<file path="src/rtl/hazard_pkg.sv">
`default_nettype none
// ============================================================================
//  Module      : hazard_pkg
//  Description : Shared types, constants and the forwarding-select helper
//                for the 5-stage pipeline hazard unit.
//                - fwd_sel_e  : EXE operand source select encoding
//                - reg_addr_t : widest register address the helper accepts
//                - REG_ZERO   : hardwired zero register address
//                - fwd_select : MEM-over-WB forwarding priority for one operand
//  Revision    : 1.0  initial release
// ============================================================================
package hazard_pkg;

    typedef enum logic [1:0] {
        FWD_REG = 2'b00,
        FWD_WB  = 2'b01,
        FWD_MEM = 2'b10
    } fwd_sel_e;

    // Callers zero-extend their REG_ADDR_W-bit addresses to this width, so
    // one helper serves any register-file size up to 2^32 entries.
    localparam int unsigned REG_ADDR_MAX_W = 32;
    typedef logic [REG_ADDR_MAX_W-1:0] reg_addr_t;

    localparam reg_addr_t REG_ZERO = '0;

    // The zero register never forwards: a write to r0 is discarded by the
    // register file, so the architectural value is always the regfile read.
    // Once src is known to be non-zero, a match on rd implies rd is non-zero.
    function automatic fwd_sel_e fwd_select(
        input reg_addr_t src,
        input logic      wr_mem,
        input reg_addr_t rd_mem,
        input logic      wr_wb,
        input reg_addr_t rd_wb
    );
        fwd_sel_e sel;
        sel = FWD_REG;
        if (src != REG_ZERO) begin
            // MEM holds the younger producer, so it wins over WB.
            if (wr_mem && (rd_mem == src)) begin
                sel = FWD_MEM;
            end else if (wr_wb && (rd_wb == src)) begin
                sel = FWD_WB;
            end
        end
        return sel;
    endfunction

endpackage
`default_nettype wire

</file>
<file path="src/rtl/mdu_busy_tracker.sv">
`default_nettype none
// ============================================================================
//  Module      : mdu_busy_tracker
//  Description : Tracks an in-flight multi-cycle MDU operation. A start pulse
//                loads a down-counter with MDU_LATENCY; the unit is busy while
//                the counter is non-zero. A start arriving while busy reloads
//                the counter and sets a sticky overlap error.
//  Ports       : clk         - clock, rising edge
//                reset       - synchronous, active-high
//                start       - MDU op issuing this cycle
//                busy        - an MDU op is in flight
//                overlap_err - sticky: start seen while busy
//  Revision    : 1.0  initial release
// ============================================================================
module mdu_busy_tracker #(
    parameter int MDU_LATENCY = 8
) (
    input  logic clk,
    input  logic reset,
    input  logic start,
    output logic busy,
    output logic overlap_err
);

    generate
        if (MDU_LATENCY == 0) begin : g_never_busy
            // A zero-latency MDU is never busy, so no overlap can occur.
            assign busy        = 1'b0;
            assign overlap_err = 1'b0;
        end else begin : g_counter
            localparam int              c_cnt_w = $clog2(MDU_LATENCY + 1);
            localparam logic [c_cnt_w-1:0] c_load = c_cnt_w'(MDU_LATENCY);

            logic [c_cnt_w-1:0] r_cnt;
            logic               r_err;

            // Free-running: pipeline stalls and flushes do not cancel an op
            // that has already left EXE, so nothing but reset touches this.
            always_ff @(posedge clk) begin
                if (reset) begin
                    r_cnt <= '0;
                    r_err <= 1'b0;
                end else if (start) begin
                    r_cnt <= c_load;
                    if (r_cnt != '0) begin
                        r_err <= 1'b1;
                    end
                end else if (r_cnt != '0) begin
                    r_cnt <= r_cnt - c_cnt_w'(1);
                end
            end

            assign busy        = (r_cnt != '0);
            assign overlap_err = r_err;
        end
    endgenerate

endmodule
`default_nettype wire

</file>
<file path="src/rtl/hazard_unit.sv">
`default_nettype none
// ============================================================================
//  Module      : hazard_unit
//  Description : Pipeline control-flow block for the 5-stage MIPS core.
//                Detects load-use and MDU-busy hazards, generates stall and
//                flush controls, EXE-stage forwarding selects, tracks MDU
//                occupancy and counts stall cycles (saturating).
//  Ports       : clk, reset                 - clock / sync active-high reset
//                rs_DEC, rt_DEC, *_used_DEC - DEC source registers and usage
//                mdu_use_DEC                - DEC instr needs the MDU / HI/LO
//                rs_EXE, rt_EXE, rd_EXE     - EXE register addresses
//                memread_EXE                - EXE instr is a load
//                mdu_start_EXE              - MDU op issues from EXE
//                branch_taken_EXE           - control transfer taken in EXE
//                rd_MEM/WB, regwrite_MEM/WB - later-stage writebacks
//                stall_IF, stall_DEC        - hold PC and IF/DEC register
//                flush_DEC, flush_EXE       - bubble into DEC / EXE
//                fwd_a_EXE, fwd_b_EXE       - operand selects (00/01/10)
//                mdu_busy                   - MDU op in flight
//                stall_count                - saturating stall-cycle count
//                mdu_overlap_err            - sticky MDU overlap flag
//  Revision    : 1.0  initial release
// ============================================================================
module hazard_unit
    import hazard_pkg::*;
#(
    parameter int REG_ADDR_W  = 5,
    parameter int MDU_LATENCY = 8,
    parameter int STALL_CNT_W = 16
) (
    input  logic                   clk,
    input  logic                   reset,
    input  logic [REG_ADDR_W-1:0]  rs_DEC,
    input  logic [REG_ADDR_W-1:0]  rt_DEC,
    input  logic                   rs_used_DEC,
    input  logic                   rt_used_DEC,
    input  logic                   mdu_use_DEC,
    input  logic [REG_ADDR_W-1:0]  rs_EXE,
    input  logic [REG_ADDR_W-1:0]  rt_EXE,
    input  logic [REG_ADDR_W-1:0]  rd_EXE,
    input  logic                   memread_EXE,
    input  logic                   mdu_start_EXE,
    input  logic                   branch_taken_EXE,
    input  logic [REG_ADDR_W-1:0]  rd_MEM,
    input  logic [REG_ADDR_W-1:0]  rd_WB,
    input  logic                   regwrite_MEM,
    input  logic                   regwrite_WB,
    output logic                   stall_IF,
    output logic                   stall_DEC,
    output logic                   flush_DEC,
    output logic                   flush_EXE,
    output logic [1:0]             fwd_a_EXE,
    output logic [1:0]             fwd_b_EXE,
    output logic                   mdu_busy,
    output logic [STALL_CNT_W-1:0] stall_count,
    output logic                   mdu_overlap_err
);

    localparam logic [STALL_CNT_W-1:0] c_cnt_max = '1;

    logic                   w_mdu_busy;
    logic                   w_overlap_err;
    logic                   w_lu;
    logic                   w_mh;
    logic                   w_hazard;
    logic                   w_stall;
    logic [1:0]             w_fwd_a;
    logic [1:0]             w_fwd_b;
    logic [STALL_CNT_W-1:0] r_stall_cnt;

    mdu_busy_tracker #(
        .MDU_LATENCY (MDU_LATENCY)
    ) u_mdu_busy_tracker (
        .clk         (clk),
        .reset       (reset),
        .start       (mdu_start_EXE),
        .busy        (w_mdu_busy),
        .overlap_err (w_overlap_err)
    );

    // A load into r0 produces nothing usable, so it never blocks DEC.
    assign w_lu = memread_EXE && (rd_EXE != '0) &&
                  ((rs_used_DEC && (rs_DEC == rd_EXE)) ||
                   (rt_used_DEC && (rt_DEC == rd_EXE)));

    assign w_mh     = mdu_use_DEC && w_mdu_busy;
    assign w_hazard = w_lu || w_mh;

    // A taken branch kills the DEC instruction, so holding it is pointless.
    assign w_stall = w_hazard && !branch_taken_EXE && !reset;

    assign stall_IF  = w_stall;
    assign stall_DEC = w_stall;
    assign flush_DEC = reset || branch_taken_EXE;
    // On a stall the instruction in DEC is held, so EXE must receive a bubble.
    assign flush_EXE = reset || branch_taken_EXE || w_hazard;

    assign w_fwd_a = fwd_select(reg_addr_t'(rs_EXE), regwrite_MEM,
                                reg_addr_t'(rd_MEM), regwrite_WB,
                                reg_addr_t'(rd_WB));
    assign w_fwd_b = fwd_select(reg_addr_t'(rt_EXE), regwrite_MEM,
                                reg_addr_t'(rd_MEM), regwrite_WB,
                                reg_addr_t'(rd_WB));

    assign fwd_a_EXE = reset ? 2'b00 : w_fwd_a;
    assign fwd_b_EXE = reset ? 2'b00 : w_fwd_b;

    always_ff @(posedge clk) begin
        if (reset) begin
            r_stall_cnt <= '0;
        end else if (w_stall && (r_stall_cnt != c_cnt_max)) begin
            r_stall_cnt <= r_stall_cnt + STALL_CNT_W'(1);
        end
    end

    assign mdu_busy        = w_mdu_busy;
    assign mdu_overlap_err = w_overlap_err;
    assign stall_count     = r_stall_cnt;

endmodule
`default_nettype wire

</file>
<file path="config.mk">
export PLATFORM = asap7
export DESIGN_NAME = hazard_unit
export DESIGN_NICKNAME = d
export VERILOG_FILES = /design/src/rtl/hazard_pkg.sv /design/src/rtl/mdu_busy_tracker.sv /design/src/rtl/hazard_unit.sv
export SDC_FILE = /design/constraint.sdc
export NUM_CORES = 1
export LEC_CHECK = 0
export BUFFER_PORTS_ARGS = -buffer_cell BUFx2_ASAP7_75t_R
export CAP_MARGIN = 0
export CELL_PAD_IN_SITES_DETAIL_PLACEMENT = 1
export CELL_PAD_IN_SITES_GLOBAL_PLACEMENT = 2
export CORE_UTILIZATION = 33
export CORNER = BC
export CTS_BUF_LIST = BUFx8_ASAP7_75t_R
export CTS_CLUSTER_DIAMETER = 5
export DETAILED_ROUTE_END_ITERATION = 12
export HOLD_SLACK_MARGIN = 2.0
export PLACE_DENSITY_LB_ADDON = 0.3
export SYNTH_ARGS = -nofsm -noshare
export SYNTH_HDL_FRONTEND = slang
export SYNTH_SLANG_ARGS = --single-unit
</file>
<file path="constraint.sdc">
# times in ps, capacitances in fF
create_clock -name clk -period 380 [get_ports clk]
set_clock_uncertainty 10 [all_clocks]
set_input_delay 38 -clock clk [delete_from_list [all_inputs] [get_ports clk]]
set_output_delay 38 -clock clk [all_outputs]
set_load 0.5 [all_outputs]
</file>
After elaboration in Yosys (flattened, before gate mapping). Index checks and enable logic that the tools add are counted.

$add $sub $neg: 2. Equal/unequal tests: 7. Mux-type cells: 10. Reductions and logical operators: 25.

Operators with widths (count): == test 5 bit (6); adder 16 x 1 -> 16 bit, second input constant (1); inequality test 16 bit, second input constant (1); nonzero test 5 bit (3); logical AND 1 bit (12); 2-to-1 mux 2 bit (6); 2-to-1 mux 4 bit (2); logical OR 1 bit (4); nonzero test 4 bit (1); subtractor 4 x 1 -> 4 bit, second input constant (1); logical NOT 1 bit (2); 2-to-1 mux 1 bit (2); AND reduction 2 bit (1); nonzero test 2 bit (1); OR reduction 2 bit (1).

Flip-flop bits (word level): 21. Bits of input ports: 45. Output and inout bits: 26. Logic and storage cells: 48.

Logic depth before layout (Yosys ltp). Gate-level depths: netlist of the first run.

Word-level depth: 8. Gate-level depth with buffers: 7. Mapped depth without buffers: 6.

By module. From an unflattened synthesis of the first run, not the netlist that was laid out.

Cells, all modules: 186. Area total of the unflattened synthesis: 23.153 µm².

By module, submodules not included: hazard_unit (instances 1, cells each 161, area each 20.018 µm²); mdu_busy_tracker (instances 1, cells each 25, area each 3.135 µm²).

Least setup slack after synthesis of the first run. No wires, ideal clock.

Kind: register -> register. Start point: register r_stall_cnt[0] (netlist: stall_count[0]). End point: register r_stall_cnt[15] (netlist: stall_count[15]). Setup time: 15.1 ps. Arrival time: 199.4 ps. Required time: 354.9 ps. Path slack: 155.5 ps. Cell stages (with the launch flop): 7. Path buffers: 0. Period minus slack after synthesis: 224.5 ps. Path through: DFFHQNx1 OR4x2 OR2x6 OR4x2 NOR2x2 AND4x1 OA21x2.

Longest elaborated chain between the ends: 2. Elaborated cells between the ends (all ways): 3. Classes of those cells: add/sub: 1; eq/ne: 1; reduce/logical: 1.

Ends and longest elaborated chain: start: declaration (RTL line hazard_unit.sv:69) `logic [STALL_CNT_W-1:0] r_stall_cnt;`; start signal: assignment (RTL line hazard_unit.sv:112) `r_stall_cnt <= r_stall_cnt + STALL_CNT_W'(1);`; branches (longest 2 deep; another with adder 16 x 1 -> 16 bit).

Several ways; the timed one is not identified. A chain may end at the register's enable or synchronous reset.

Final worst setup path of the first run.
Start point: register r_stall_cnt[0] (netlist: stall_count[0]). End point: register r_stall_cnt[9] (netlist: stall_count[9]).

The elaborated chain is that of the path after synthesis.

==> impl_metrics.tcl, run 1 <==
set metrics [dict create \
    worst_slew_margin_rel 0.717 \
    hold_path.startpoint "mdu_start_EXE" \
    design.final.nets 300 \
    reg_to_reg_start "stall_count[0]$_SDFFE_PP0P_" \
    ys_async_sr_fraction 0 \
    synth-seq-area-share 0.263 \
    setup.reg_to_reg.worst_slack_ps 142 \
    ys_ff_latch 21 \
    utilization 0.446 \
    worst_path_largest_cell_delay_ps 49 \
    reg2reg_to "stall_count[9]$_SDFFE_PP0P_" \
    rsz_0062_raised_after_global_routing "false" \
    finalHoldViolCount 0 \
    hold_buffers_post_cts 0 \
    hpwl_um 454 \
    wl_per_cell_um 1.69 \
    whs_path_depth 2 \
    drt_pass1_iterations 2 \
    cp.buffers_inverters 0 \
    detailroute.wirelength.m3_um 229 \
    synth.cell_area_um2 23.3 \
    startpoint_type "flop" \
    global_route.usage.total 0.0616 \
    die_x_um 10.4 \
    cp_data_arrival_time_ps 261 \
    synth_nets 230 \
    std_cell_rows 30 \
    vias 1908 \
    timing.setup.critical_path_class "flop to flop" \
    slowest_stage "DFFHQNx1_ASAP7_75t_R" \
    drive_gt1_frac 0.524 \
    achievable-frequency_mhz 4200 \
    m2Wirelength_um 202 \
    worst_slew_pin_slew_ps 90.4 \
    design_power_total_uw 211 \
    most_area_consuming_cells_after_synthesis "DFFHQNx1_ASAP7_75t_R 26%, XNOR2x2_ASAP7_75t_R 16%, NOR2x1_ASAP7_75t_R 6.0%, XOR2x2_ASAP7_75t_R 5.5%, INVx1_ASAP7_75t_R 4.9%" \
    slew_violations 0 \
    worstPathCellList "OR4x2 -> NOR2x1 -> AO32x1 -> NOR3x1 -> AND5x1 -> AO21x1" \
    ir_worst_vdd_uv 2210 \
    critical_path.endpoint_type "flop" \
    synth_top_area_share 0.263 \
    synthesis.instances 185 \
    numCtsBuffers 3 \
    hold_path_class "input pin to flop" \
    final_period_minus_worst_setup_slack_ps 238 \
    floorplan.die.height_um 10.4 \
    cts-root-buf "BUFx8_ASAP7_75t_R" \
    ctsResizeCount 0 \
    ctsHtreeMaxLevel 1 \
    yosysTopAreaCell "DFFHQNx1_ASAP7_75t_R" \
    grt_first_pass_wirelength_um 874 \
    cpLargestDelayFamily "simple AND/OR/NAND/NOR gates" \
    max-clock-path-buffers 2 \
    grt_overflow 0 \
    critPathRequiredTime_ps 403 \
    fin_worst_hold_slack_ps 9.05 \
    power_density_nw_per_um2 6980 \
    route.detailed.vias_per_inst 6.08 \
    timing.final.ws_setup_ps 142 \
    worst_hold_path.endpoint "u_mdu_busy_tracker.g_counter.r_cnt[3]$_SDFFE_PP0P_" \
    grt_max_degree 18 \
    routabilityCongestion 0.529 \
    detailroute.wirelength.m4_um 65 \
    post_cts_clock_slew_at_the_launch_and_capture_registers_of_the_worst_setup_and_hold_paths_ps 13 \
    placeableCoreArea_um2 67.8 \
    top_level_ports 71 \
    post_synth.cell_area_avg_um2 0.126 \
    rr_worst_depth 6 \
    flow.area_growth_from_synthesis_pct 29.9 \
    postCtsSetupBuffers 0 \
    buffer_ports.inserted 70 \
    detail-route-antenna-nets 0 \
    synth_cell_type_count 30 \
    maxCapViolations 0 \
    numClockSinks 21 \
    drc_errors 0 \
    dr.first_iter.drc_count 37 \
    synth-main-ff-cell "DFFHQNx1_ASAP7_75t_R" \
    cts_tree "done" \
    clk_latency_ps 34 \
    report.final.setup_viol 0 \
    cp_max_fo 12 \
    pre_cts_ws_ps 137 \
    yosysWarnings 1 \
    initial_utilization 0.343 \
    timing.final.crit_share 0.626 \
    grt_pass1_vias 1971 \
    total_wirelength_of_the_detailed_routed_design_um 530 \
    fp.dieArea_um2 108 \
    n_antenna_cell 0 \
    run_status "completed" \
    cellLeakagePower_nw 19.7 \
    fin_setup_tns_ps 0 \
]
cell usage in the layout, fill, tap and decap left out, types with 6 or more instances in the layout:
cell	count
AND2x2_ASAP7_75t_R	8
AND4x1_ASAP7_75t_R	6
BUFx2_ASAP7_75t_R	70
DFFHQNx1_ASAP7_75t_R	21
INVx1_ASAP7_75t_R	26
OR3x1_ASAP7_75t_R	7
OR4x1_ASAP7_75t_R	7
OA211x2_ASAP7_75t_R	6
AO21x1_ASAP7_75t_R	9
NOR2x1_ASAP7_75t_R	16
XOR2x2_ASAP7_75t_R	8
XNOR2x2_ASAP7_75t_R	23
where the power goes:
| group | internal (mW) | switching, mW | leakage (nW) |
|---|---|---|---|
| logic | 0.0353 | 0.0224 | 15.8 |
| clock network | 0.0367 | 0.0290 | 0.489 |
| registers | 0.0859 | 0.00173 | 3.45 |
| total | 0.158 | 0.0532 | 19.7 |
Yosys cell counts (6+ instances only):
master / number
OR4x1_ASAP7_75t_R: 7
XOR2x2_ASAP7_75t_R: 8
INVx1_ASAP7_75t_R: 26
AND2x2_ASAP7_75t_R: 8
NOR2x1_ASAP7_75t_R: 16
OR3x1_ASAP7_75t_R: 7
OA211x2_ASAP7_75t_R: 6
XNOR2x2_ASAP7_75t_R: 23
DFFHQNx1_ASAP7_75t_R: 21
AO21x1_ASAP7_75t_R: 9
AND4x1_ASAP7_75t_R: 6
worst max path at each step:
| stage | from | end | slack, ps | cells past startpoint |
|---|---|---|---|---|
| after detailed placement | stall_count[0]$_SDFFE_PP0P_ | stall_count[2]$_SDFFE_PP0P_ | 137 | 6 |
| final | stall_count[0]$_SDFFE_PP0P_ | stall_count[9]$_SDFFE_PP0P_ | 142 | 6 |
| after floorplan | stall_count[0]$_SDFFE_PP0P_ | stall_count[15]$_SDFFE_PP0P_ | 156 | 6 |
| after global placement | stall_count[0]$_SDFFE_PP0P_ | stall_count[7]$_SDFFE_PP0P_ | 138 | 6 |
| after CTS | stall_count[0]$_SDFFE_PP0P_ | stall_count[9]$_SDFFE_PP0P_ | 143 | 6 |
| after global routing | stall_count[0]$_SDFFE_PP0P_ | stall_count[9]$_SDFFE_PP0P_ | 134 | 6 |
worst reg2reg max path, delay by kind of cell, from the launching register on:
kind	cells	stage delay, ps
AO/OA/AOI/OAI	2	41
flip-flops	1	49
AND/OR/NAND/NOR	4	136
sequential cells by signal (all words and copies together), names as in the netlist:
register / cells
stall_count: 16
u_mdu_busy_tracker.overlap_err: 1
u_mdu_busy_tracker.g_counter.r_cnt: 4
routing by layer:
layer  track usage  part of all wire  vias up
M7               0                 0        -
M6               0                 0        0
M5          0.0265             0.062        0
M4          0.0414              0.12       39
M3           0.111              0.43      115
M2           0.125              0.38      979
M1               -                 -      775
logic make-up after synthesis:
| kind of cell | synth area share |
|---|---|
| DFF | 0.263 |
| and+or+nand+nor | 0.298 |
| xor gates and xnor gates | 0.214 |
| buffers and inverters | 0.0695 |
| AOI/OAI and AO/OA | 0.156 |
layout make-up:
class	instances	area, um^2
clock buffer	3	0.525
fill	481	37.6
timing repair buffer	70	5.10
sequential	21	6.12
multi-input combinational	133	15.5
tap	60	1.75
inverter	26	1.14
clock inverter	1	0.0583
stage by stage:
stage / instances / cell area, um^2
after floorplan: 185 / 23.3
after global placement: 310 / 29.7
after detailed placement: 310 / 29.7
after CTS: 314 / 30.2
after global routing: 314 / 30.2
final: 314 / 30.2
Power figures use the tool's default switching activity.
==> run 2: changes to the inputs <==
- CORE_UTILIZATION: 33 -> 31
- clock period: 380 -> 240 ps (I/O delays scaled with it)
==> run 2 against run 1 <==
Compared with the run above: global-route usage down 0.27 points; largest cell class unchanged; largest power group unchanged; sequential power increased by 58%; final area is 3.6% higher; clock power rose by 55%.
==> impl_metrics.tcl, run 2 (synthesized netlist as in run 1, its figures left out) <==
set metrics [dict create \
    grt_max_degree 18 \
    setup.reg_to_reg.worst_slack_ps 15 \
    drc_errors 0 \
    flip_flop_count_of_the_largest_register_after_layout 16 \
    critical_path.endpoint_type "flop" \
    global_route.usage.total 0.0590 \
    total_wirelength_of_the_detailed_routed_design_um 542 \
    most_frequent_cells_in_the_layout "71 x BUFx2_ASAP7_75t_R, 27 x INVx1_ASAP7_75t_R, 23 x XNOR2x2_ASAP7_75t_R" \
    detail-route-antenna-nets 0 \
    routabilityCongestion 0.540 \
    wl_per_cell_um 1.65 \
    hold_buffers_post_cts 1 \
    n_antenna_cell 0 \
    startpoint_type "flop" \
    numClockSinks 21 \
    power_density_nw_per_um2 10700 \
    worst_slew_pin_slew_ps 83.2 \
    maxCapViolations 0 \
    design.final.nets 312 \
    rsz_0062_raised_after_global_routing "false" \
    ir_worst_vdd_uv 2350 \
    clk_latency_ps 34 \
    timing.final.crit_share 0.937 \
    reg_to_reg_start "stall_count[2]$_SDFFE_PP0P_" \
    worst_slew_margin_rel 0.740 \
    fillCellCount 521 \
    max-clock-path-buffers 2 \
    grt_overflow 0 \
    drt_pass1_iterations 3 \
    final_period_minus_worst_setup_slack_ps 225 \
    initial_utilization 0.322 \
    design_power_total_uw 334 \
    run_status "completed" \
    slew_violations 0 \
    route.detailed.vias_per_inst 5.90 \
    finalHoldViolCount 0 \
    floorplan.die.height_um 10.7 \
    cp_data_arrival_time_ps 247 \
    dr.first_iter.drc_count 27 \
    die_x_um 10.7 \
    flow.area_growth_from_synthesis_pct 34.5 \
    top_level_ports 71 \
    achievable-frequency_mhz 4450 \
    hold_path_class "input pin to flop" \
    ctsResizeCount 0 \
    hpwl_um 466 \
    post_cts_clock_slew_at_the_launch_and_capture_registers_of_the_worst_setup_and_hold_paths_ps 12 \
    cts-root-buf "BUFx8_ASAP7_75t_R" \
    layout.cells.most_common "BUFx2_ASAP7_75t_R" \
    worst_setup_path_endpoint "stall_count[9]$_SDFFE_PP0P_" \
    fp.dieArea_um2 114 \
    fin_setup_tns_ps 0 \
    drive_gt1_frac 0.541 \
    critPathRequiredTime_ps 262 \
    ctsHtreeMaxLevel 1 \
    placeableCoreArea_um2 72.3 \
    cp_max_fo 12 \
    grt_pass1_vias 1989 \
    crit_start "stall_count[2]$_SDFFE_PP0P_" \
    std_cell_rows 31 \
    numCtsBuffers 3 \
    cts_tree "done" \
    timing.final.ws_setup_ps 15.1 \
    postCtsSetupBuffers 0 \
    report.final.setup_viol 0 \
    pre_cts_ws_ps 11.7 \
    buffer_ports.inserted 70 \
    vias 1934 \
    timing.setup.critical_path_class "flop to flop" \
    reg2reg_to "stall_count[9]$_SDFFE_PP0P_" \
    rr_worst_depth 6 \
    cellLeakagePower_nw 21.3 \
    grt_first_pass_wirelength_um 868 \
]
[run 2: per-stage QoR]
step	cells	area, um^2	hold slack [ps]	util
after floorplan	185	23.3	19.6	-
after global placement	323	30.7	28.4	0.424
after detailed placement	323	30.7	29.0	0.424
after CTS	328	31.3	7.44	0.433
after global routing	328	31.3	8.03	0.433
final	328	31.3	7.51	0.433
[run 2: power breakdown]
group	leakage (nW)	switching, mW	total [mW]	internal, mW
Sequential	3.45	0.00240	0.139	0.136
Combinational	17.4	0.0363	0.0936	0.0573
Clock	0.473	0.0437	0.102	0.0578
[run 2: cell type report]
class                   count  area, um^2  share of cell area
clock inverters             1      0.0437             0.00140
flip-flops and latches     21        6.12               0.196
clock buffers               3       0.525              0.0168
inverters                  26        1.14              0.0363
repair buffers             82        6.14               0.196
well taps                  62        1.81              0.0577
multi-input cells         133        15.5               0.496
[run 2: layer usage]
metal | part of all wire | GRT usage | wire length, um | vias up
M4 | 0.14 | 0.0404 | 75 | 23
M6 | 0 | 0 | 0 | 0
M2 | 0.39 | 0.120 | 209 | 996
M3 | 0.44 | 0.110 | 236 | 116
M1 | - | - | - | 799
M7 | 0 | 0 | 0 | -
M5 | 0.037 | 0.0199 | 20 | 0
[run 2: worst max-delay path: stages, from the launching register on]
cell	delay, ps
DFFHQNx1_ASAP7_75t_R	41
OR4x2_ASAP7_75t_R	41
NOR2x1_ASAP7_75t_R	18
AO32x1_ASAP7_75t_R	26
NOR3x1_ASAP7_75t_R	36
AND5x1_ASAP7_75t_R	33
AO21x1_ASAP7_75t_R	16
[run 2: how the worst min path moves through the flow]
stage / from / end / slack [ps] / cells after the start
2_1_floorplan: mdu_start_EXE / u_mdu_busy_tracker.g_counter.r_cnt[3]$_SDFFE_PP0P_ / 20 / 1
3_3_place_gp: stall_count[15]$_SDFFE_PP0P_ / stall_count[14]$_SDFFE_PP0P_ / 28 / 1
3_5_place_dp: stall_count[15]$_SDFFE_PP0P_ / stall_count[14]$_SDFFE_PP0P_ / 29 / 1
4_1_cts: mdu_start_EXE / u_mdu_busy_tracker.g_counter.r_cnt[3]$_SDFFE_PP0P_ / 7 / 3
5_1_grt: mdu_start_EXE / u_mdu_busy_tracker.g_counter.r_cnt[3]$_SDFFE_PP0P_ / 8 / 3
6_report: mdu_start_EXE / u_mdu_busy_tracker.g_counter.r_cnt[3]$_SDFFE_PP0P_ / 8 / 3
==> run 3: changes to the inputs <==
- clock period: 240 -> 250 ps (I/O delays scaled with it)
==> run 3 against run 2 <==
Compared with the run above: sequential share of layout area is 0.28 points higher; clock-buffer cell count is the same; combinational power shrank 4.0%; non-clock buffer count fell by 5; cell count decreased by 1.5%.
==> impl_metrics.tcl, run 3 (synthesized netlist as in run 1, its figures left out) <==
set metrics [dict create \
    floorplan.die.height_um 10.7 \
    switching_part_of_the_total 0.245 \
    p_int_uw 241 \
    p_seq_frac 0.417 \
    run_status "completed" \
    report.final.setup_viol 0 \
    grt_max_degree 18 \
    netSwitchingPower_uw 78.3 \
    cts_tree "done" \
    buffer_ports.inserted 70 \
    hold_path_class "input pin to flop" \
    worst_slew_pin_slew_ps 85.1 \
    design.final.nets 307 \
    global_route.usage.total 0.0612 \
    clk_latency_ps 34 \
    fin_setup_tns_ps 0 \
    sequential_cell_area_um2 6.12 \
    rr_worst_depth 6 \
    grt_overflow 0 \
    grt_first_pass_wirelength_um 889 \
    cp_max_fo 12 \
    final_period_minus_worst_setup_slack_ps 230 \
    power_density_nw_per_um2 10300 \
    ir_worst_vdd_uv 2390 \
    detail-route-antenna-nets 0 \
    std_cell_rows 31 \
    startpoint_type "flop" \
    timing.final.ws_setup_ps 19.8 \
    routabilityCongestion 0.543 \
    critical_path.endpoint_type "flop" \
    dr.first_iter.drc_count 47 \
    drive_gt1_frac 0.533 \
    slew_violations 0 \
    cellLeakagePower_nw 20.6 \
    initial_utilization 0.322 \
    fillCellCount 496 \
    drc_errors 0 \
    numClockSinks 21 \
    timing.final.crit_share 0.921 \
    ctsResizeCount 0 \
    setup.reg_to_reg.worst_slack_ps 20 \
    drt_pass1_iterations 4 \
    multi_input_combinational_cell_area_um2 15.5 \
    route.detailed.vias_per_inst 6.06 \
    timing.setup.critical_path_class "flop to flop" \
    max-clock-path-buffers 2 \
    grt_pass1_vias 1939 \
    design_power_total_uw 319 \
    ctsHtreeMaxLevel 1 \
    pre_cts_ws_ps 16.0 \
    numCtsBuffers 3 \
    critPathRequiredTime_ps 271 \
    n_antenna_cell 0 \
    die_x_um 10.7 \
    maxCapViolations 0 \
    finalHoldViolCount 0 \
    hpwl_um 471 \
    utilization 0.427 \
    flip_flop_count_of_the_largest_register_after_layout 16 \
    fp.dieArea_um2 114 \
    cts-root-buf "BUFx8_ASAP7_75t_R" \
    most_frequent_cells_in_the_layout "71 x BUFx2_ASAP7_75t_R, 27 x INVx1_ASAP7_75t_R, 23 x XNOR2x2_ASAP7_75t_R" \
    rsz_0062_raised_after_global_routing "false" \
    pwr-share-comb 0.282 \
    flow.area_growth_from_synthesis_pct 32.6 \
    whs_path_depth 3 \
    layout.cells.most_common "BUFx2_ASAP7_75t_R" \
    postCtsSetupBuffers 0 \
    placeableCoreArea_um2 72.3 \
    total_wirelength_of_the_detailed_routed_design_um 548 \
    hold_buffers_post_cts 1 \
    wl_per_cell_um 1.70 \
    top_level_ports 71 \
    post_cts_clock_slew_at_the_launch_and_capture_registers_of_the_worst_setup_and_hold_paths_ps 11 \
    power.clock.fraction 0.302 \
    cp_data_arrival_time_ps 252 \
    achievable-frequency_mhz 4340 \
    worst_slew_margin_rel 0.734 \
    vias 1956 \
]
[run 3: cell count changes in the layout (fill, tap and decap cells not counted), sizes merged]
cell / previous run / this run
BUF: 85 / 80
[run 3: power groups by stage]
stage / combinational (mW) / sequential [mW] / clock, mW
after detailed placement: 0.0900 / 0.137 / 0
after global placement: 0.0896 / 0.137 / 0
after global routing: 0.0940 / 0.133 / 0.102
after floorplan: 0.0597 / 0.137 / 0
final: 0.0899 / 0.133 / 0.0963
after CTS: 0.0905 / 0.133 / 0.0986
[run 3: layout make-up]
class | count | area share
sequential | 21 | 0.198
multi-input combinational | 133 | 0.503
timing repair buffer | 77 | 0.185
tap | 62 | 0.0585
clock buffer | 3 | 0.0170
inverter | 26 | 0.0368
clock inverter | 1 | 0.00142
[run 3: through the flow]
step / instance area [um^2] / instances / hold slack, ps
after floorplan: 23.3 / 185 / 20.6
after global placement: 30.2 / 318 / 28.4
after detailed placement: 30.2 / 318 / 29.1
after CTS: 30.9 / 323 / 8.29
after global routing: 30.9 / 323 / 8.27
final: 30.9 / 323 / 8.84
[run 3: worst max-delay path: stages, from the launching register on]
cell and delay [ps]:
DFFHQNx1_ASAP7_75t_R 45, OR4x2_ASAP7_75t_R 41, NOR2x1_ASAP7_75t_R 18, AO32x1_ASAP7_75t_R 25, NOR3x1_ASAP7_75t_R 36, AND5x1_ASAP7_75t_R 33, AO21x1_ASAP7_75t_R 16
[run 3: final timing paths]
path,start,endpoint
worst min register to register,stall_count[15]$_SDFFE_PP0P_,stall_count[14]$_SDFFE_PP0P_
worst max register to register,stall_count[1]$_SDFFE_PP0P_,stall_count[10]$_SDFFE_PP0P_
worst max-delay path,stall_count[1]$_SDFFE_PP0P_,stall_count[10]$_SDFFE_PP0P_
worst min-delay path,mdu_start_EXE,u_mdu_busy_tracker.g_counter.r_cnt[3]$_SDFFE_PP0P_
[run 3: per-layer routing]
layer | routed length, um | GRT usage | part of all wire | vias to the layer above
M1 | - | - | - | 789
M2 | 208 | 0.130 | 0.38 | 1020
M3 | 238 | 0.110 | 0.43 | 123
M4 | 76 | 0.0389 | 0.14 | 24
M5 | 24 | 0.0225 | 0.044 | 0
M6 | 0 | 0 | 0 | 0
M7 | 0 | 0 | 0 | -
